This run uses the IHP SG13G2 PDK with a modified .lib file. The gates' delay, capacitance and power values were changed, so the results differ from those of the original IHP SG13G2. The other PDK files (.lef, .gds, wire RC) are unchanged.

### config.mk
export PLATFORM = ihp-sg13g2
export DESIGN_NAME = input_buffer_queue
export DESIGN_NICKNAME = d
export VERILOG_FILES = /design/src/rtl/input_buffer_queue.sv
export SDC_FILE = /design/constraint.sdc
export NUM_CORES = 1
export LEC_CHECK = 0
export BUFFER_PORTS_ARGS = -buffer_cell sg13g2_buf_2
export CAP_MARGIN = 30
export CELL_PAD_IN_SITES_DETAIL_PLACEMENT = 0
export CELL_PAD_IN_SITES_GLOBAL_PLACEMENT = 1
export CORE_UTILIZATION = 53
export CTS_BUF_LIST = sg13g2_buf_2 sg13g2_buf_4 sg13g2_buf_8
export DETAILED_ROUTE_END_ITERATION = 7
export GPL_ROUTABILITY_DRIVEN = 0
export LIB_FILES = /design/modified/sg13g2_stdcell_typ_1p20V_25C.lib
export PLACE_DENSITY = 0.8
export SLEW_MARGIN = 20
export SYNTH_ARGS = -nofsm -noshare
export SYNTH_HDL_FRONTEND = slang
export SYNTH_SLANG_ARGS = --single-unit
### constraint.sdc
create_clock -name clk -period 1.15 [get_ports clk]
set_clock_uncertainty 0.2 [all_clocks]
set_input_delay 0.23 -clock clk [delete_from_list [all_inputs] [get_ports clk]]
set_output_delay 0.23 -clock clk [all_outputs]
set_load 0.01 [all_outputs]
### src/rtl/input_buffer_queue.sv
// input_buffer_queue: circular FIFO of N-lane vectors with a stored EOF tag.
// Storage is one simple-dual-port RAM ({eof, lanes}, lane 0 in the LSBs)
// with a registered read port. Status flags and occupancy are registered.
// Overflow is sticky until reset.
module input_buffer_queue #(
    parameter int unsigned N                 = 8,
    parameter int unsigned DATA_WIDTH        = 32,
    parameter int unsigned IB_DEPTH          = 4,
    parameter int unsigned ALMOST_FULL_LEVEL = IB_DEPTH - 1
) (
    input  logic                        clk,
    input  logic                        reset_n,
    input  logic                        enqueue,
    input  logic                        eof_in,
    input  logic [DATA_WIDTH-1:0]       vector_in [N-1:0],
    input  logic                        dequeue,
    output logic                        valid_out,
    output logic                        eof_out,
    output logic [DATA_WIDTH-1:0]       vector_out [N-1:0],
    output logic                        full,
    output logic                        empty,
    output logic                        almost_full,
    output logic [$clog2(IB_DEPTH):0]   occupancy,
    output logic                        overflow
);

    localparam int unsigned AW = $clog2(IB_DEPTH);
    localparam int unsigned CW = AW + 1;
    localparam int unsigned WW = N * DATA_WIDTH + 1;

    localparam logic [CW-1:0] DEPTH_C = CW'(IB_DEPTH);
    localparam logic [CW-1:0] AF_C    = CW'(ALMOST_FULL_LEVEL);
    localparam logic [CW-1:0] ONE_C   = CW'(1);

    logic [WW-1:0] mem [IB_DEPTH];

    logic [AW-1:0] wr_ptr_q, wr_ptr_d;
    logic [AW-1:0] rd_ptr_q, rd_ptr_d;
    logic [CW-1:0] occ_q, occ_d;
    logic          full_q, full_d;
    logic          empty_q, empty_d;
    logic          afull_q, afull_d;
    logic          ovf_q, ovf_d;
    logic          valid_q, valid_d;
    logic [WW-1:0] rd_word_q, rd_word_d;

    logic          deq_acc;
    logic          enq_acc;
    logic [WW-1:0] wr_word;

    // Accept decisions and next-state computation from the registered state.
    // The RAM is read combinationally here and captured at the edge, so a
    // same-slot write on that edge (full with both accepted) returns old data.
    always_comb begin
        deq_acc = dequeue && !empty_q;
        enq_acc = enqueue && (!full_q || deq_acc);

        wr_word = '0;
        for (int unsigned i = 0; i < N; i++) begin
            wr_word[i*DATA_WIDTH +: DATA_WIDTH] = vector_in[i];
        end
        wr_word[WW-1] = eof_in;

        wr_ptr_d  = enq_acc ? wr_ptr_q + 1'b1 : wr_ptr_q;
        rd_ptr_d  = deq_acc ? rd_ptr_q + 1'b1 : rd_ptr_q;
        rd_word_d = deq_acc ? mem[rd_ptr_q] : rd_word_q;
        valid_d   = deq_acc;

        occ_d = occ_q;
        case ({enq_acc, deq_acc})
            2'b10:   occ_d = occ_q + ONE_C;
            2'b01:   occ_d = occ_q - ONE_C;
            default: occ_d = occ_q;
        endcase

        full_d  = (occ_d == DEPTH_C);
        empty_d = (occ_d == '0);
        afull_d = (occ_d >= AF_C);
        ovf_d   = ovf_q || (enqueue && !enq_acc);
    end

    // Control and output registers with asynchronous active-low reset.
    always_ff @(posedge clk or negedge reset_n) begin
        if (!reset_n) begin
            wr_ptr_q  <= '0;
            rd_ptr_q  <= '0;
            occ_q     <= '0;
            full_q    <= 1'b0;
            empty_q   <= 1'b1;
            afull_q   <= 1'b0;
            ovf_q     <= 1'b0;
            valid_q   <= 1'b0;
            rd_word_q <= '0;
        end else begin
            wr_ptr_q  <= wr_ptr_d;
            rd_ptr_q  <= rd_ptr_d;
            occ_q     <= occ_d;
            full_q    <= full_d;
            empty_q   <= empty_d;
            afull_q   <= afull_d;
            ovf_q     <= ovf_d;
            valid_q   <= valid_d;
            rd_word_q <= rd_word_d;
        end
    end

    // RAM write port; contents are never reset.
    always_ff @(posedge clk) begin
        if (enq_acc) begin
            mem[wr_ptr_q] <= wr_word;
        end
    end

    // Unpack the registered read word onto the lane outputs.
    always_comb begin
        for (int unsigned i = 0; i < N; i++) begin
            vector_out[i] = rd_word_q[i*DATA_WIDTH +: DATA_WIDTH];
        end
        eof_out = rd_word_q[WW-1];
    end

    assign valid_out   = valid_q;
    assign full        = full_q;
    assign empty       = empty_q;
    assign almost_full = afull_q;
    assign occupancy   = occ_q;
    assign overflow    = ovf_q;

endmodule

### ihp-sg13g2_excerpts/config.mk
# Excerpt of ihp-sg13g2/config.mk
# The design's config.mk overrides what is set with ?=.
export DONT_USE_CELLS += \
sg13g2_lgcp_1 \
sg13g2_sighold \
sg13g2_slgcp_1 \
sg13g2_dfrbp_2
export IO_PLACER_V ?= Metal2
export IO_PLACER_H ?= Metal3
export MIN_ROUTING_LAYER    ?= Metal2
export MAX_ROUTING_LAYER    ?= Metal5
### ihp-sg13g2_excerpts/tech.lef
# Excerpt of ihp-sg13g2/lef/sg13g2_tech.lef
LAYER Metal1
  TYPE ROUTING ;
  DIRECTION HORIZONTAL ;
  PITCH 0.42 ;
  WIDTH 0.16 ;
END Metal1
LAYER Metal2
  TYPE ROUTING ;
  DIRECTION VERTICAL ;
  PITCH 0.48 ;
  WIDTH 0.20 ;
END Metal2
LAYER Metal3
  TYPE ROUTING ;
  DIRECTION HORIZONTAL ;
  PITCH 0.42 ;
  WIDTH 0.20 ;
END Metal3
LAYER Metal4
  TYPE ROUTING ;
  DIRECTION VERTICAL ;
  PITCH 0.48 ;
  WIDTH 0.20 ;
END Metal4
LAYER Metal5
  TYPE ROUTING ;
  DIRECTION HORIZONTAL ;
  PITCH 0.42 ;
  WIDTH 0.20 ;
END Metal5
# Excerpt of ihp-sg13g2/lef/sg13g2_stdcell.lef
SITE CoreSite
  CLASS CORE ;
  SIZE 0.48 BY 3.78 ;
END CoreSite
### ihp-sg13g2_excerpts/setRC.tcl
# Excerpt of ihp-sg13g2/setRC.tcl
# kohm/um and pF/um, for estimates until the routed wires are extracted.
set_layer_rc -layer Metal2 -resistance 2.53519E-03 -capacitance 1.69121E-04
set_layer_rc -layer Metal3 -resistance 1.54329E-03 -capacitance 1.82832E-04
set_layer_rc -layer Metal4 -resistance 6.31424E-04 -capacitance 1.66454E-04
set_layer_rc -layer Metal5 -resistance 6.84051E-04 -capacitance 8.57431E-05
set_wire_rc -signal -resistance 2.07259E-03 -capacitance 1.73072E-04
set_wire_rc -clock -resistance 2.48603E-03 -capacitance 1.44812E-04
### ihp-sg13g2_excerpts/modified/cells.lib
/* modified .lib (not the original values) */
/* Excerpt of the modified library that the flow read. Cells: for some kinds of gate, the type with
   the most instances after synthesis of the first run. It also covers part of the worst setup path
   after layout of the first run. Delay tables are given for some arcs of that path, cut to the rows
   and columns near its slews and loads. Where several tables fit an arc's edges, the slowest sets
   its delay; tables that set no delay on this path are left out. The other tables are samples, cut
   to their first index points. Everything else is left out. */
/* /design/modified/sg13g2_stdcell_typ_1p20V_25C.lib (modified) */
library (sg13g2_stdcell_typ_1p20V_25C) {
  delay_model : table_lookup;
  capacitive_load_unit (1,pf);
  leakage_power_unit : "1pW";
  time_unit : "1ns";
  voltage_unit : "1V";
  nom_voltage : 1.2;
  power_lut_template (POWER_7x7ds1) {
    variable_1 : input_transition_time;
    variable_2 : total_output_net_capacitance;
  }
  lu_table_template (TIMING_DELAY_7x7ds1) {
    variable_1 : input_net_transition;
    variable_2 : total_output_net_capacitance;
  }
  power_lut_template (passive_POWER_7x1ds1) {
    variable_1 : input_transition_time;
  }
  cell (sg13g2_a21oi_2) {
    area : 14.5152;
    pin (Y) {
      direction : "output";
      function : "!((A1*A2)+B1)";
      timing () {
        related_pin : "B1";
        timing_sense : negative_unate;
        timing_type : combinational;
        when : "(A1 * !A2)";
        cell_rise (TIMING_DELAY_7x7ds1) {
          index_1 ("0.0186, 0.0966, 0.174");
          index_2 ("0.001, 0.0468, 0.078");
          values ( \
            "0.0422092, 0.186058, 0.281119", \
            "0.069357, 0.223056, 0.318361", \
            "0.0852273, 0.258652, 0.355065" \
          );
        }
      }
    }
    pin (A1) {
      direction : "input";
      capacitance : 0.00482482;
    }
    pin (A2) {
      direction : "input";
      capacitance : 0.00504663;
    }
    pin (B1) {
      direction : "input";
      capacitance : 0.00468129;
    }
  }
  cell (sg13g2_a22oi_1) {
    area : 10.8486;
    cell_leakage_power : 94.4282;
    pin (Y) {
      direction : "output";
      function : "!((A1*A2)+(B1*B2))";
    }
    pin (A1) {
      direction : "input";
      capacitance : 0.002576;
    }
    pin (A2) {
      direction : "input";
      capacitance : 0.00256942;
    }
    pin (B1) {
      direction : "input";
      capacitance : 0.00252143;
    }
    pin (B2) {
      direction : "input";
      capacitance : 0.00250277;
    }
  }
  cell (sg13g2_and2_1) {
    area : 9.072;
    cell_leakage_power : 107.336;
    pin (X) {
      direction : "output";
      function : "(A*B)";
    }
    pin (A) {
      direction : "input";
      capacitance : 0.00244086;
    }
    pin (B) {
      direction : "input";
      capacitance : 0.00243468;
    }
  }
  cell (sg13g2_and2_2) {
    area : 10.8864;
    pin (X) {
      direction : "output";
      function : "(A*B)";
      timing () {
        related_pin : "B";
        timing_sense : positive_unate;
        timing_type : combinational;
        cell_rise (TIMING_DELAY_7x7ds1) {
          index_1 ("0.0186, 0.0966");
          index_2 ("0.001, 0.0468, 0.078");
          values ( \
            "0.0846541, 0.160934, 0.204081", \
            "0.117586, 0.194557, 0.237758" \
          );
        }
      }
    }
    pin (A) {
      direction : "input";
      capacitance : 0.00243709;
    }
    pin (B) {
      direction : "input";
      capacitance : 0.00245109;
    }
  }
  cell (sg13g2_buf_1) {
    area : 7.2576;
    cell_leakage_power : 112.523;
    pin (X) {
      direction : "output";
      function : "A";
      internal_power () {
        related_pin : "A";
        rise_power (POWER_7x7ds1) {
          index_1 ("0.0186, 0.0966, 0.174");
          index_2 ("0.001, 0.0234, 0.039");
          values ( \
            "0.00697159, 0.00747179, 0.00745895", \
            "0.00664052, 0.00705051, 0.00714421", \
            "0.00668687, 0.00698764, 0.00699815" \
          );
        }
      }
    }
    pin (A) {
      direction : "input";
      capacitance : 0.00174281;
    }
  }
  cell (sg13g2_buf_2) {
    area : 9.072;
    pin (X) {
      direction : "output";
      function : "A";
      timing () {
        related_pin : "A";
        timing_sense : positive_unate;
        timing_type : combinational;
        cell_rise (TIMING_DELAY_7x7ds1) {
          index_1 ("0.0186, 0.0966");
          index_2 ("0.001, 0.0468, 0.078");
          values ( \
            "0.0370051, 0.0832933, 0.112178", \
            "0.0617155, 0.108717, 0.13757" \
          );
        }
      }
    }
    pin (A) {
      direction : "input";
      capacitance : 0.00201683;
    }
  }
  cell (sg13g2_dfrbpq_1) {
    area : 48.9888;
    cell_leakage_power : 428.833;
    pin (Q) {
      direction : "output";
      function : "IQ";
      timing () {
        related_pin : "CLK";
        timing_sense : non_unate;
        timing_type : rising_edge;
        cell_rise (TIMING_DELAY_7x7ds1) {
          index_1 ("0.0186, 0.0966, 0.174");
          index_2 ("0.001, 0.0234, 0.039");
          values ( \
            "0.0890978, 0.126287, 0.150977", \
            "0.110513, 0.14803, 0.172786", \
            "0.125145, 0.162593, 0.187342" \
          );
        }
      }
    }
    pin (CLK) {
      direction : "input";
      capacitance : 0.00296356;
      internal_power () {
        rise_power (passive_POWER_7x1ds1) {
          index_1 ("0.0186, 0.0966");
          values ( \
            "0.013919, 0.0134322" \
          );
        }
      }
    }
    pin (D) {
      direction : "input";
      capacitance : 0.00151899;
    }
    pin (RESET_B) {
      direction : "input";
      capacitance : 0.00544273;
    }
    ff (IQ,IQN) {
      clear : "RESET_B'";
      clocked_on : "CLK";
      next_state : "D";
    }
  }
  cell (sg13g2_inv_1) {
    area : 5.4432;
    cell_leakage_power : 45.9923;
    pin (Y) {
      direction : "output";
      function : "!(A)";
      timing () {
        related_pin : "A";
        timing_sense : negative_unate;
        timing_type : combinational;
        cell_rise (TIMING_DELAY_7x7ds1) {
          index_1 ("0.0186, 0.0966, 0.174");
          index_2 ("0.001, 0.0234");
          values ( \
            "0.0191252, 0.0789541", \
            "0.0370451, 0.118462", \
            "0.0459971, 0.149758" \
          );
        }
      }
    }
    pin (A) {
      direction : "input";
      capacitance : 0.00217926;
    }
  }
  cell (sg13g2_mux2_1) {
    area : 18.144;
    cell_leakage_power : 187.218;
    pin (X) {
      direction : "output";
      function : "(!S*A0)+(S*A1)";
      timing () {
        related_pin : "S";
        timing_sense : negative_unate;
        timing_type : combinational;
        when : "(A0 * !A1)";
        cell_fall (TIMING_DELAY_7x7ds1) {
          index_1 ("0.0186, 0.0966");
          index_2 ("0.001, 0.0234");
          values ( \
            "0.0776199, 0.114623", \
            "0.0963155, 0.133278" \
          );
        }
      }
      internal_power () {
        related_pin : "S";
        rise_power (POWER_7x7ds1) {
          index_1 ("0.0186, 0.0966, 0.174");
          index_2 ("0.001, 0.0234, 0.039");
          values ( \
            "0.0100752, 0.0104977, 0.0105282", \
            "0.00997383, 0.0103749, 0.0104397", \
            "0.0099392, 0.0102617, 0.01033" \
          );
        }
      }
    }
    pin (A0) {
      direction : "input";
      capacitance : 0.00291958;
    }
    pin (A1) {
      direction : "input";
      capacitance : 0.00302884;
    }
    pin (S) {
      direction : "input";
      capacitance : 0.00530283;
    }
  }
  cell (sg13g2_nand2_1) {
    area : 7.2576;
    cell_leakage_power : 39.8103;
    pin (Y) {
      direction : "output";
      function : "!(A*B)";
    }
    pin (A) {
      direction : "input";
      capacitance : 0.00268391;
    }
    pin (B) {
      direction : "input";
      capacitance : 0.00276965;
    }
  }
  cell (sg13g2_nand2_2) {
    area : 10.8864;
    pin (Y) {
      direction : "output";
      function : "!(A*B)";
      timing () {
        related_pin : "A";
        timing_sense : negative_unate;
        timing_type : combinational;
        cell_fall (TIMING_DELAY_7x7ds1) {
          index_1 ("0.0186, 0.0966, 0.174");
          index_2 ("0.001, 0.0468");
          values ( \
            "0.027759, 0.128487", \
            "0.0486642, 0.169885", \
            "0.0604594, 0.205843" \
          );
        }
      }
    }
    pin (A) {
      direction : "input";
      capacitance : 0.00520021;
    }
    pin (B) {
      direction : "input";
      capacitance : 0.00531321;
    }
  }
  cell (sg13g2_nor2_1) {
    area : 7.2576;
    cell_leakage_power : 80.4358;
    pin (Y) {
      direction : "output";
      function : "!(A+B)";
      timing () {
        related_pin : "A";
        timing_sense : negative_unate;
        timing_type : combinational;
        cell_rise (TIMING_DELAY_7x7ds1) {
          index_1 ("0.0186, 0.0966");
          index_2 ("0.001, 0.0234");
          values ( \
            "0.0281051, 0.115854", \
            "0.0439591, 0.136707" \
          );
        }
      }
    }
    pin (A) {
      direction : "input";
      capacitance : 0.00297987;
    }
    pin (B) {
      direction : "input";
      capacitance : 0.00286068;
    }
  }
  cell (sg13g2_o21ai_1) {
    area : 9.072;
    cell_leakage_power : 113.976;
    pin (Y) {
      direction : "output";
      function : "!((A1+A2)*B1)";
      timing () {
        related_pin : "A1";
        timing_sense : negative_unate;
        timing_type : combinational;
        cell_rise (TIMING_DELAY_7x7ds1) {
          index_1 ("0.0186, 0.0966");
          index_2 ("0.001, 0.0234, 0.039");
          values ( \
            "0.0441154, 0.147594, 0.218449", \
            "0.0629299, 0.168981, 0.240024" \
          );
        }
      }
    }
    pin (A1) {
      direction : "input";
      capacitance : 0.00252866;
    }
    pin (A2) {
      direction : "input";
      capacitance : 0.00250545;
    }
    pin (B1) {
      direction : "input";
      capacitance : 0.00240722;
    }
  }
  cell (sg13g2_or3_1) {
    area : 12.7008;
    cell_leakage_power : 130.458;
    pin (X) {
      direction : "output";
      function : "(A+B+C)";
      timing () {
        related_pin : "A";
        timing_sense : positive_unate;
        timing_type : combinational;
        cell_rise (TIMING_DELAY_7x7ds1) {
          index_1 ("0.0186, 0.0966, 0.174");
          index_2 ("0.001, 0.0234");
          values ( \
            "0.0361516, 0.0740303", \
            "0.0590475, 0.0971471", \
            "0.0746138, 0.113325" \
          );
        }
      }
    }
    pin (A) {
      direction : "input";
      capacitance : 0.002698;
    }
    pin (B) {
      direction : "input";
      capacitance : 0.00262874;
    }
    pin (C) {
      direction : "input";
      capacitance : 0.0024992;
    }
  }
  cell (sg13g2_tiehi) {
    area : 7.2576;
    cell_leakage_power : 41.2269;
    pin (L_HI) {
      direction : "output";
      function : "1";
    }
  }
  cell (sg13g2_xnor2_1) {
    area : 14.5152;
    cell_leakage_power : 122.703;
    pin (Y) {
      direction : "output";
      function : "!(A^B)";
      timing () {
        related_pin : "A";
        timing_sense : non_unate;
        timing_type : combinational;
        cell_rise (TIMING_DELAY_7x7ds1) {
          index_1 ("0.0186, 0.0966");
          index_2 ("0.001, 0.0234");
          values ( \
            "0.0456927, 0.156589", \
            "0.0688278, 0.18361" \
          );
        }
      }
    }
    pin (A) {
      direction : "input";
      capacitance : 0.00444121;
    }
    pin (B) {
      direction : "input";
      capacitance : 0.00401976;
    }
  }
}
# results with the modified .lib
-- Word-level counts from Yosys, hierarchy flattened
Memories as Yosys holds them, arrays and structs flattened. A register that Yosys moved wholly into a read port is not among the register bits.
Cells that the tools add are included.
- logic and storage cells: 30
- bits in writable memories: 1028
- output and inout port bits: 265
- bits of input ports: 261
- bits in registers: 12
- memories: 1
- $add $sub $neg: 4
- $lt $le $gt $ge: 1
- reductions and logical operators: 10
- eq/ne operators: 3
- mux-type cells: 3
- memory list (name ; words ; width ; rd ports ; clocked after memory_dff ; wr ports ; line ; source):
    mem ; 4 ; 257 ; 1 ; 1 ; 1 ; 35 ; logic [WW-1:0] mem [IB_DEPTH];
- operators with widths (operator ; count):
    3-bit one-hot mux with 2 select lines ; 1
    2-bit by 1-bit adder with 2-bit output (second input constant) ; 2
    1-bit logical NOT ; 4
    3-bit by 1-bit adder with 3-bit output (second input constant) ; 1
    3-bit == test (second input constant) ; 1
    3-bit by 2-bit greater-or-equal comparator with 1-bit output (second input constant) ; 1
    1-bit logical AND ; 3
    3-bit logical NOT ; 1
    3-bit by 1-bit subtractor with 3-bit output (second input constant) ; 1
    2-bit by 1-bit == test with 1-bit output (second input constant) ; 1
    2-bit == test (second input constant) ; 1
    1-bit logical OR ; 2
    1-bit 2-to-1 mux ; 2

-- Longest topological paths before layout
Gate-level depths: netlist of the first run.
- word-level depth: 7
- mapped depth: 10
- gate-level depth less buffers: 5

-- Least setup slack after synthesis of the first run
No wires, ideal clock.
- path kind: input-to-reg
- start point: in dequeue
- end point: mem mem[1][100] (netlist bit)
- arrival time: 0.741 ns
- slack: 0.142 ns
- stages: 8
- required time: 0.883 ns
- setup time: 0.067 ns
- buffers on the path: 4
- path through: nand2_2 > buf_8 > a21oi_2 > and2_1 > buf_8 > buf_16 > buf_16 > mux2_1
- longest elaborated chain between the ends: 5
- ends and longest elaborated chain (element ; line ; source):
    from (decl) ; 16 ; input logic dequeue,
    1-bit logical AND ; 55 ; deq_acc = dequeue && !empty_q;
    1-bit logical OR ; 56 ; enq_acc = enqueue && (!full_q || deq_acc);
    1-bit logical AND ; 56 ;
    1-bit 2-to-1 mux ; 109 ; if (enq_acc) begin
    1-bit 2-to-1 mux (implied by the code) ; 110 ; mem[wr_ptr_q] <= wr_word;
    to (decl) ; 35 ;
Every way passes these cells.

-- Final worst setup path of the first run
- start point: in enqueue
- end point: mem mem[1][99] (netlist bit)
- longest elaborated chain between the ends: 3
- ends and longest elaborated chain (element ; line ; source):
    from (decl) ; 13 ; input logic enqueue,
    1-bit logical AND ; 56 ;
    1-bit 2-to-1 mux ; 109 ;
    1-bit 2-to-1 mux (implied by the code) ; 110 ;
Every way passes these cells.

-- Use of the excerpt's cells after synthesis of the first run
- instances and area (cell ; count ; total area (µm²)):
    dfrbpq_1 ; 1297 ; 63538.5
    mux2_1 ; 1287 ; 23351.3
    buf_1 ; 290 ; 2104.7
    buf_2 ; 62 ; 562.5
    xnor2_1 ; 7 ; 101.6
    nor2_1 ; 6 ; 43.5
    inv_1 ; 5 ; 27.2
    a22oi_1 ; 3 ; 32.5
    nand2_1 ; 3 ; 21.8
    nand2_2 ; 2 ; 21.8
    and2_1 ; 2 ; 18.1
    o21ai_1 ; 2 ; 18.1
    a21oi_2 ; 1 ; 14.5
    or3_1 ; 1 ; 12.7
    tiehi ; 1 ; 7.3
    other types (12) ; 398 ; 13535.4
    total ; 3367 ; 103411.6

-- Slew, load and delay along the final worst setup path of the first run
Loads are pin plus wire capacitance. Wire resistance can move a delay away from a plain table lookup.
- path kind: input-to-reg
- input arrival: 0.2300 ns
- arcs (cell ; pins ; edges ; input wire delay (ns) ; input transition (ns) ; fanout ; load (pF) ; cell delay (ns) ; arrival at the output (ns)):
    dlygate4sd3_1 ; A->X ; rise->rise ; 0.0000 ; 0.0000 ; 1 ; 0.0029 ; 0.2256 ; 0.4557
    buf_2 ; A->X ; rise->rise ; 0.0000 ; 0.0225 ; 3 ; 0.0364 ; 0.0733 ; 0.5290
    nand2_2 ; A->Y ; rise->fall ; 0.0017 ; 0.0548 ; 1 ; 0.0053 ; 0.0478 ; 0.5785
    a21oi_2 ; B1->Y ; fall->rise ; 0.0000 ; 0.0343 ; 2 ; 0.0072 ; 0.0672 ; 0.6457
    and2_2 ; B->X ; rise->rise ; 0.0001 ; 0.0593 ; 3 ; 0.0136 ; 0.1229 ; 0.7687
    buf_2 ; A->X ; rise->rise ; 0.0001 ; 0.0448 ; 7 ; 0.0517 ; 0.0958 ; 0.8646
    buf_4 ; A->X ; rise->rise ; 0.0003 ; 0.0737 ; 7 ; 0.0729 ; 0.1026 ; 0.9675
    buf_2 ; A->X ; rise->rise ; 0.0049 ; 0.0595 ; 5 ; 0.0456 ; 0.0947 ; 1.0671
    mux2_1 ; S->X ; rise->fall ; 0.0012 ; 0.0673 ; 1 ; 0.0031 ; 0.0928 ; 1.1610
- arrival time: 1.1610 ns
- required time: 1.1637 ns
- slack: 0.0027 ns

# results with the modified .lib
==> results of run 1 <==
-- synth_stat cells --
cell type / instances
dfrbpq_1: 1297
mux2_1: 1287
buf_1: 290
mux4_1: 257
buf_8: 85
buf_2: 62
buf_16: 31
buf_4: 12
xnor2_1: 7
nor2_1: 6
inv_1: 5
a22oi_1: 3
nand2_1: 3
a21o_1: 2
and2_1: 2
nand2_2: 2
nand2b_1: 2
nand3_1: 2
nor3_2: 2
nor4_1: 2
o21ai_1: 2
a21oi_2: 1
a221oi_1: 1
inv_8: 1
nor3_1: 1
or3_1: 1
tiehi: 1
-- worst max-delay path: stages --
cell	delay, ns
dlygate4sd3_1	0.23
buf_2	0.07
nand2_2	0.05
a21oi_2	0.07
and2_2	0.12
buf_2	0.10
buf_4	0.10
buf_2	0.09
mux2_1	0.09
-- layout make-up --
cell class                 instances  area share, %
timing repair buffer            2577          23.84
multi-input combinational       1583          23.29
inverter                           6        0.03147
clock buffer                     222          3.588
tie                             1028          5.175
sequential                      1297          44.08
-- cells by family (layout without fill, tap and decap cells) --
group | count (synthesis) | after routing | share of synthesized area, %
simple gates | 23 | 23 | 0.2105
buf+inv | 486 | 2805 | 6.090
compound gates | 9 | 9 | 0.1017
flops | 1297 | 1297 | 61.44
other cells | 1 | 1028 | 0.007018
mux | 1544 | 1544 | 32.05
xor+xnor | 7 | 7 | 0.09825
-- worst max-delay path by stage --
stage	from	endpoint	slack (ns)	depth (start not counted)
6_report	enqueue	mem[1][99]	0.003	9
5_1_grt	empty	mem[0][172]	-0.03	11
4_1_cts	empty	mem[0][175]	0.002	10
3_5_place_dp	dequeue	mem[2][152]	-0.20	11
3_3_place_gp	dequeue	mem[2][238]	-0.21	11
2_1_floorplan	dequeue	mem[1][100]	0.14	8
-- registers in the layout, summed over array words and instances, names as in the netlist --
name and count:
almost_full 1, empty 1, full 1, mem 1028
occupancy 3, overflow 1, rd_ptr_q 2, rd_word_q 257
valid_out 1, wr_ptr_q 2
-- metrics by stage --
stage / setup WS, ns / instances / instance area, sq um / utilization (%) / power (uW)
3_5_place_dp: -0.2002 / 4978 / 113700 / 58.80 / 179300
4_1_cts: 0.001634 / 6241 / 136100 / 70.34 / 226900
2_1_floorplan: 0.1423 / 4394 / 110900 / - / 165900
3_3_place_gp: -0.2144 / 4978 / 113700 / 58.80 / 178200
5_1_grt: -0.02845 / 6713 / 144200 / 74.53 / 247900
6_report: 0.002712 / 6713 / 144200 / 74.53 / 239700
-- metal layers --
| metal | vias up | part of all wire, % | GRT usage, % |
|---|---|---|---|
| Metal5 | - | 0.011 | 0 |
| Metal1 | 19157 | - | - |
| Metal2 | 17244 | 55 | 26.56 |
| Metal4 | 6 | 0.91 | 0.03467 |
| Metal3 | 270 | 44 | 18.20 |
-- power by group --
group / internal, uW / switching [uW] / total, uW
Sequential: 117000 / 7100 / 124000
Combinational: 63700 / 23200 / 86900
Clock: 17200 / 11200 / 28400
-- what timing repair did --
item                                     CTS  global route
setup buffers                              0             4
hold endpoints to repair                1279           472
pin swaps                                  0             3
endpoints found under the setup margin   331           837
hold buffers                            1041           468
resized for setup                         35            96
==> out/results.tsv, run 1 <==
metric	value	unit
CTS Root Buffer Type	buf_8	
ANT nets after route	0	
peak supply drop	43.26	mV
WS Path Type	primary input to register	
H-tree levels	5	
leading area contributor after synthesis	dfrbpq_1	
Fill cells	6960	
Max Fclk	871.6	MHz
Syn Inst Count	3367	
hpwl dp	140.3	mm
gr ovfl total	0	
worst hold slack	-0.01219	ns
Pleak	3.637	uW
worst-skew pair later-pin latency	0.28	ns
R2R cell count	11	
commonest non-fill, non-tap cell in the layout	dlygate4sd3_1	
TNS Setup	0	ns
clock slew at reported path FFs	0.02	ns
Tap Count	0	
nets@finish	6966	
most frequent cells in the layout	1509 x dlygate4sd3_1, 1295 x dfrbpq_1, 1287 x mux2_1, 1028 x tiehi, 738 x buf_2	
worst r2r src	empty	
Yosys warnings	1	
WL final	210.8	mm
share of the yosys chip area belonging to registers	61.44	%
I/O Buffers	525	
die height	476.7	um
top cells by area, synth	dfrbpq_1 61%, mux2_1 23%, mux4_1 9.5%	
Longest Clk Path Bufs	4	
number of iterations in the first detailed-routing pass	4	
row count	116	
Slew headroom	88.78	%
#FFs+latches synth	1297	
Die Wd	476.7	um
worst hold endpoint	rd_word_q[87]	
failing checks	hold timing, fanout limit	
pins over their fanout limit	1	
final period utilization	99.76	%
largest net degree at the start of global routing	17	
Yosys top cell area share	61.44	%
multi-input logic area	33580	sq um
routed vias/inst	5.464	
GRT Total Usage	11.02	%
CTS tree	done	
Avg Inst Size Synth	30.71	sq um
Synth Cell Area	103400	sq um
starting density of the core	53.46	%
HP Start	rd_word_q[87]	
first-pass GRT wire length	297.6	mm
sequential standard cell area	63540	sq um
P per Cell Area	1663	nW/um^2
WL Metal2	116.2	mm
Clock Sinks	1297	
Core Footprint	193400	sq um
WHS Path Cells	1	
Worst-Margin Slew	0.2814	ns
fin crit period	1.147	ns
Inserted Clock Buffers	212	
outcome	complete, but fails checks	
drt drc	0	
Setup Viol. Count Final	0	
via count	36677	
initial DRC count	1347	
class of the worst hold path	register to register	
Area Overhead vs Synth	39.40	%
Worst EP arrival	1.16	ns
wire length on Metal4	1.914	mm
crit end category	register	
max-cap violations	0	
critical path required time	1.16	ns
IO Pins	526	
crit start category	primary input	
share of cells above drive strength 1	15.54	%
WL/cell	31.40	um
vias in the first global route	39186	
DR WL Metal3	92.69	mm
largest fanout on the critical path	7	
die area	227300	sq um
Slew Viols, Final	0	
R2R Path End	mem[2][152]	
R2R Setup Slk	0.04	ns
Yosys cell types	27	
n_diodes	0	
final hold vios	23	
initial antenna violation count	3	
(Power assumes the default switching activity.)
==> inputs of run 2 (changes only) <==
Settings changed: HOLD_SLACK_MARGIN set to 0.1, SETUP_SLACK_MARGIN set to 0.3.
# results with the modified .lib
==> run 2 against run 1 <==
Net effect:
- the run still ends with hold timing, fanout limit unresolved
- sequential power about the same
- non-clock buffer count increased by 794
- die area unchanged
- critical path depth unchanged
- clock-buffer cell count increased by 15
- critical path type unchanged
==> out/results.tsv, run 2 (synthesis gave the netlist of run 1 again) <==
metric	value	unit	change
first-pass GRT wire length	297.8	mm	was 297.6 mm
Core Footprint	193400	sq um	unchanged
Die Wd	476.7	um	unchanged
CTS Root Buffer Type	buf_8		unchanged
WS Path Type	primary input to register		unchanged
Slowest-stage cell, CP	dlygate4sd3_1		unchanged
Top reg by flops	mem		unchanged
clock slew at reported path FFs	0.02	ns	about the same
vias in the first global route	38982		was 39186
nets@finish	7762		was 6966
Inserted Clock Buffers	214		was 212
crit start category	primary input		unchanged
share of cells above drive strength 1	20.86	%	was 15.54%
Worst-Margin Slew	0.2522	ns	was 0.2814 ns
largest fanout on the critical path	8		was 7
max-cap violations	0		unchanged
WL/cell	41.63	um	was 31.40 um
failing checks	hold timing, fanout limit		unchanged
Top Layer Used	Metal5		unchanged
crit end category	register		unchanged
gr ovfl total	0		unchanged
H-tree levels	5		unchanged
crit-path most repeated cell	buf_1		was buf_2
drt drc	0		unchanged
sequential standard cell area	63850	sq um	was 63540 sq um
commonest non-fill, non-tap cell in the layout	dlygate4sd3_1		unchanged
Slew headroom	89.94	%	was 88.78%
R2R Setup Slk	0.06	ns	was 0.04 ns
worst hold slack	-0.02398	ns	was -0.01219 ns
crit-path cells	buf_2 > buf_1 > buf_1 > dlygate4sd3_1 > nand2b_1 > buf_1 > nor3_2 > and2_1 > a21o_1		was dlygate4sd3_1 > buf_2 > nand2_2 > a21oi_2 > and2_2 > buf_2 > buf_4 > buf_2 > mux2_1
WL final	313.2	mm	was 210.8 mm
initial antenna violation count	4		was 3
Setup Viol. Count Final	0		unchanged
Worst path top cell family by delay	buffers and inverters		unchanged
Max Fclk	895.3	MHz	was 871.6 MHz
Longest Clk Path Bufs	4		unchanged
most frequent cells in the layout	1866 x dlygate4sd3_1, 1287 x mux2_1, 1123 x dfrbpq_1, 1028 x tiehi, 582 x buf_8		was 1509 x dlygate4sd3_1, 1295 x dfrbpq_1, 1287 x mux2_1, 1028 x tiehi, 738 x buf_2
row count	116		unchanged
critical path required time	1.16	ns	about the same
routed vias/inst	6.178		was 5.464
outcome	complete, but fails checks		unchanged
Slew Viols, Final	0		unchanged
class of the worst hold path	primary input to register		was register to register
starting density of the core	53.46	%	unchanged
hpwl dp	140.1	mm	was 140.3 mm
Tap Count	0		unchanged
TNS Setup	0	ns	unchanged
Worst EP arrival	1.13	ns	was 1.16 ns
CTS tree	done		unchanged
die area	227300	sq um	unchanged
number of flip-flops in the largest register	1028		unchanged
number of iterations in the first detailed-routing pass	7		was 4
via count	46476		was 36677
Largest stage delay, worst path	0.32	ns	was 0.23 ns
fin crit period	1.117	ns	was 1.147 ns
worst-skew pair later-pin latency	0.29	ns	was 0.28 ns
IO Pins	526		unchanged
pins over their fanout limit	1		unchanged
die height	476.7	um	unchanged
initial DRC count	3463		was 1347
GRT Total Usage	11.02	%	about the same
I/O Buffers	525		unchanged
n_diodes	0		unchanged
largest net degree at the start of global routing	17		unchanged
final hold vios	1		was 23
RSZ-0062 raised after global routing	yes		
multi-input logic area	33590	sq um	was 33580 sq um
Pleak	3.419	uW	was 3.637 uW
WL Metal2	180.6	mm	was 116.2 mm
P per Cell Area	1646	nW/um^2	was 1663 nW/um^2
Area Overhead vs Synth	64.81	%	was 39.40%
ANT nets after route	0		unchanged
Fill cells	3819		was 6960
DR WL Metal3	114.2	mm	was 92.69 mm
wire length on Metal4	18.28	mm	was 1.914 mm
Core Util, Final	88.12	%	was 74.53%
final period utilization	97.12	%	was 99.76%
peak supply drop	25.81	mV	was 43.26 mV
Clock Sinks	1297		unchanged
worst path bufs/invs	5		unchanged
==> run 2: report_power, final <==
group,switching [uW],total [uW],internal [uW]
Sequential,6810,125000,118000
Clock,12800,30700,18000
Combinational,35500,125000,89500
Total,55000,280000,225000
==> run 2: final timing paths <==
kind	from	end	cells past startpoint
min in group asynchronous	reset_n	rd_word_q[133]	3
worst max-delay path	enqueue	full	9
worst max register to register	empty	mem[1][78]	10
worst min-delay path	enqueue	wr_ptr_q[1]	5
worst min register to register	wr_ptr_q[0]	wr_ptr_q[0]	1
max in group asynchronous	reset_n	rd_word_q[205]	3
==> run 2: timing repair <==
item / 4_1_cts / 5_1_grt
hold endpoints to repair: 1297 / 718
resized for setup: 370 / 1449
hold buffers: 1048 / 818
setup buffers: 7 / 421
setup endpoints to repair: 1558 / 1556
pin swaps: 4 / 6
==> run 2: layer usage <==
metal,up-vias,GRT usage [%]
Metal1,20789,-
Metal2,23750,27.16
Metal3,1924,17.70
Metal4,13,0.06933
Metal5,-,0
==> run 2: metrics by stage <==
step                instances  total power (uW)  worst slack [ns]  instance area (sq um)  hold WS, ns
floorplan                4394            167900            0.1553                 112700     -0.03484
global placement         4990            178700           -0.2227                 113900     -0.03155
detailed placement       4991            179700           -0.2264                 113900     -0.03107
CTS                      6284            226400            0.1290                 138700      -0.1785
global route             7523            287100           0.03991                 170400     -0.09733
finish                   7523            280500           0.03312                 170400     -0.02398
==> run 2: tightest hold or removal path, cell delays in order <==
cell	delay (ns)
buf_2	0.04
nand2_2	0.03
a21oi_2	0.04
buf_2	0.05
xnor2_1	0.04
==> run 2: layout make-up <==
cell class / count / area share, %
Multi-Input combinational cell: 1583 / 19.71
Sequential cell: 1297 / 37.47
Inverter: 6 / 0.02768
Clock inverter: 1 / 0.006387
Tie cell: 1028 / 4.377
Timing Repair Buffer: 3371 / 35.22
Clock buffer: 237 / 3.189
==> inputs of run 3 (changes only) <==
Settings changed: CORE_UTILIZATION 53 to 52, CTS_BUF_LIST sg13g2_buf_2 sg13g2_buf_4 sg13g2_buf_8 to sg13g2_buf_16, HOLD_SLACK_MARGIN 0.1 to not set, PLACE_DENSITY 0.8 to 0.79.
# results with the modified .lib
==> run 3 against run 2 <==
Net effect:
- the flow still finishes with violations (hold timing, fanout limit)
- final cell count fell by 9.6%
- highest routed layer is now Metal4
- sequential share of layout area rose by 3.5 points
- non-clock buffer count fell by 698
==> out/results.tsv, run 3 (synthesis gave the netlist of run 1 again) <==
metric	value	unit	change
Largest stage delay, worst path	0.13	ns	was 0.32 ns
Max Fclk	951.3	MHz	was 895.3 MHz
starting density of the core	52.49	%	was 53.46%
number of iterations in the first detailed-routing pass	5		was 7
Slew headroom	87.42	%	was 89.94%
initial antenna violation count	0		was 4
Slew Viols, Final	0		unchanged
Setup Viol. Count Final	0		unchanged
final period utilization	91.41	%	was 97.12%
worst path bufs/invs	4		was 5
Inserted Clock Buffers	212		was 214
fin crit period	1.051	ns	was 1.117 ns
Pint	220800	uW	was 225400 uW
WL/cell	32.93	um	was 41.63 um
first-pass GRT wire length	300.5	mm	was 297.8 mm
Die Wd	480.9	um	was 476.7 um
net load switching power	45730	uW	was 55020 uW
GRT Total Usage	10.97	%	was 11.02%
drt drc	0		unchanged
worst hold slack	-0.01369	ns	was -0.02398 ns
Worst path top cell family by delay	buffers and inverters		unchanged
initial DRC count	1560		was 3463
ANT nets after route	0		unchanged
Worst EP arrival	1.03	ns	was 1.13 ns
peak supply drop	46.13	mV	was 25.81 mV
pins over their fanout limit	1		unchanged
share of cells above drive strength 1	16.90	%	was 20.86%
via count	37646		was 46476
P per Cell Area	1720	nW/um^2	was 1646 nW/um^2
Tap Count	0		unchanged
WL final	224.1	mm	was 313.2 mm
number of flip-flops in the largest register	1028		unchanged
Pleak	3.704	uW	was 3.419 uW
routed vias/inst	5.533		was 6.178
crit start category	register		was primary input
Top Layer Used	Metal4		was Metal5
failing checks	hold timing, fanout limit		unchanged
hpwl dp	139.6	mm	was 140.1 mm
Pwr Total	266600	uW	was 280500 uW
crit end category	register		unchanged
WS Path Type	register to register		was primary input to register
most frequent cells in the layout	1534 x dlygate4sd3_1, 1296 x dfrbpq_1, 1287 x mux2_1, 1028 x tiehi, 691 x buf_2		was 1866 x dlygate4sd3_1, 1287 x mux2_1, 1123 x dfrbpq_1, 1028 x tiehi, 582 x buf_8
crit-path most repeated cell	buf_4		was buf_1
Clock Sinks	1297		unchanged
Clk pwr share	17.4	%	was 11.0%
CTS tree	done		unchanged
final hold vios	6		was 1
clock slew at reported path FFs	0.02	ns	about the same
nets@finish	7062		was 7762
gr ovfl total	0		unchanged
commonest non-fill, non-tap cell in the layout	dlygate4sd3_1		unchanged
I/O Buffers	525		unchanged
DR WL Metal3	94.71	mm	was 114.2 mm
TNS Setup	0	ns	unchanged
vias in the first global route	39321		was 38982
worst-skew pair later-pin latency	0.25	ns	was 0.29 ns
worst slack at placement	-0.1950	ns	was -0.2264 ns
row count	117		was 116
Logic pwr share	35.9	%	was 44.5%
Flop pwr share	46.7	%	was 44.5%
Area Overhead vs Synth	49.86	%	was 64.81%
final std cells w/o fill	6804		was 7523
IO Pins	526		unchanged
outcome	complete, but fails checks		unchanged
die area	231300	sq um	was 227300 sq um
Top reg by flops	mem		unchanged
WL Metal2	126.7	mm	was 180.6 mm
max-cap violations	0		unchanged
critical path required time	1.13	ns	was 1.16 ns
CTS Root Buffer Type	buf_16		was buf_8
Slowest-stage cell, CP	and2_2		was dlygate4sd3_1
largest net degree at the start of global routing	17		unchanged
crit-path cells	nand2_2 > a21oi_2 > and2_2 > buf_8 > buf_16 > buf_4 > buf_4 > mux2_1		was buf_2 > buf_1 > buf_1 > dlygate4sd3_1 > nand2b_1 > buf_1 > nor3_2 > and2_1 > a21o_1
RSZ-0062 raised after global routing	yes		unchanged
Longest Clk Path Bufs	4		unchanged
Worst-Margin Slew	0.3154	ns	was 0.2522 ns
placed cells	4985		was 4991
H-tree levels	5		unchanged
final setup margin	0.09879	ns	was 0.03312 ns
die height	480.9	um	was 476.7 um
Switching Fraction	17.16	%	was 19.62%
wire length on Metal4	2.619	mm	was 18.28 mm
largest fanout on the critical path	6		was 8
class of the worst hold path	register to register		was primary input to register
n_diodes	0		unchanged
Core Footprint	197000	sq um	was 193400 sq um
## run 3: path summary, 6_finish.rpt
check                               from        endpoint  slack [ns]  cells after the start
worst max-delay path               empty      mem[1][93]         0.1                      8
worst min-delay path            overflow        overflow       -0.01                      1
max in group asynchronous        reset_n  rd_word_q[193]        0.39                      4
min in group asynchronous        reset_n  rd_word_q[210]        0.12                      3
worst min register to register  overflow        overflow       -0.01                      1
worst max register to register     empty      mem[1][93]         0.1                      8
## run 3: layout make-up
cell class	instances	area, sq um
multi-input cells	1583	33580
clock buffers	215	9752
flip-flops and latches	1297	63540
fillers	6226	42020
clock inverters	2	23.59
repair buffers	2673	40580
tie cells	1028	7461
inverters	6	45.36
## run 3: power by group through the flow
stage	Sequential, uW	Clock [uW]	Combinational [uW]
after floorplan	124000	0	44100
after global placement	126000	0	53300
after detailed placement	126000	0	53800
after CTS	124000	46300	77400
after global routing	126000	48200	100000
final	124000	46500	95600
## run 3: routing by layer
layer	vias to the layer above	GRT usage, %
Metal1	19364	-
Metal2	17884	26.62
Metal3	398	17.94
Metal4	0	0.03043
Metal5	-	0
## run 3: timing repair
item | in CTS | in global routing
endpoints found under the hold margin | 1291 | 491
endpoints found under the setup margin | 1557 | 1557
pin swaps | 5 | 5
hold buffers | 1043 | 491
gates resized for setup | 313 | 306
setup buffers | 10 | 58
cloned | 0 | 0
## run 3: metrics by stage
step | util, % | area, sq um
final | 78.67 | 155000
after global routing | 78.67 | 155000
after CTS | 72.55 | 142900
after detailed placement | 57.79 | 113900
after global placement | 57.79 | 113900
after floorplan | - | 112700
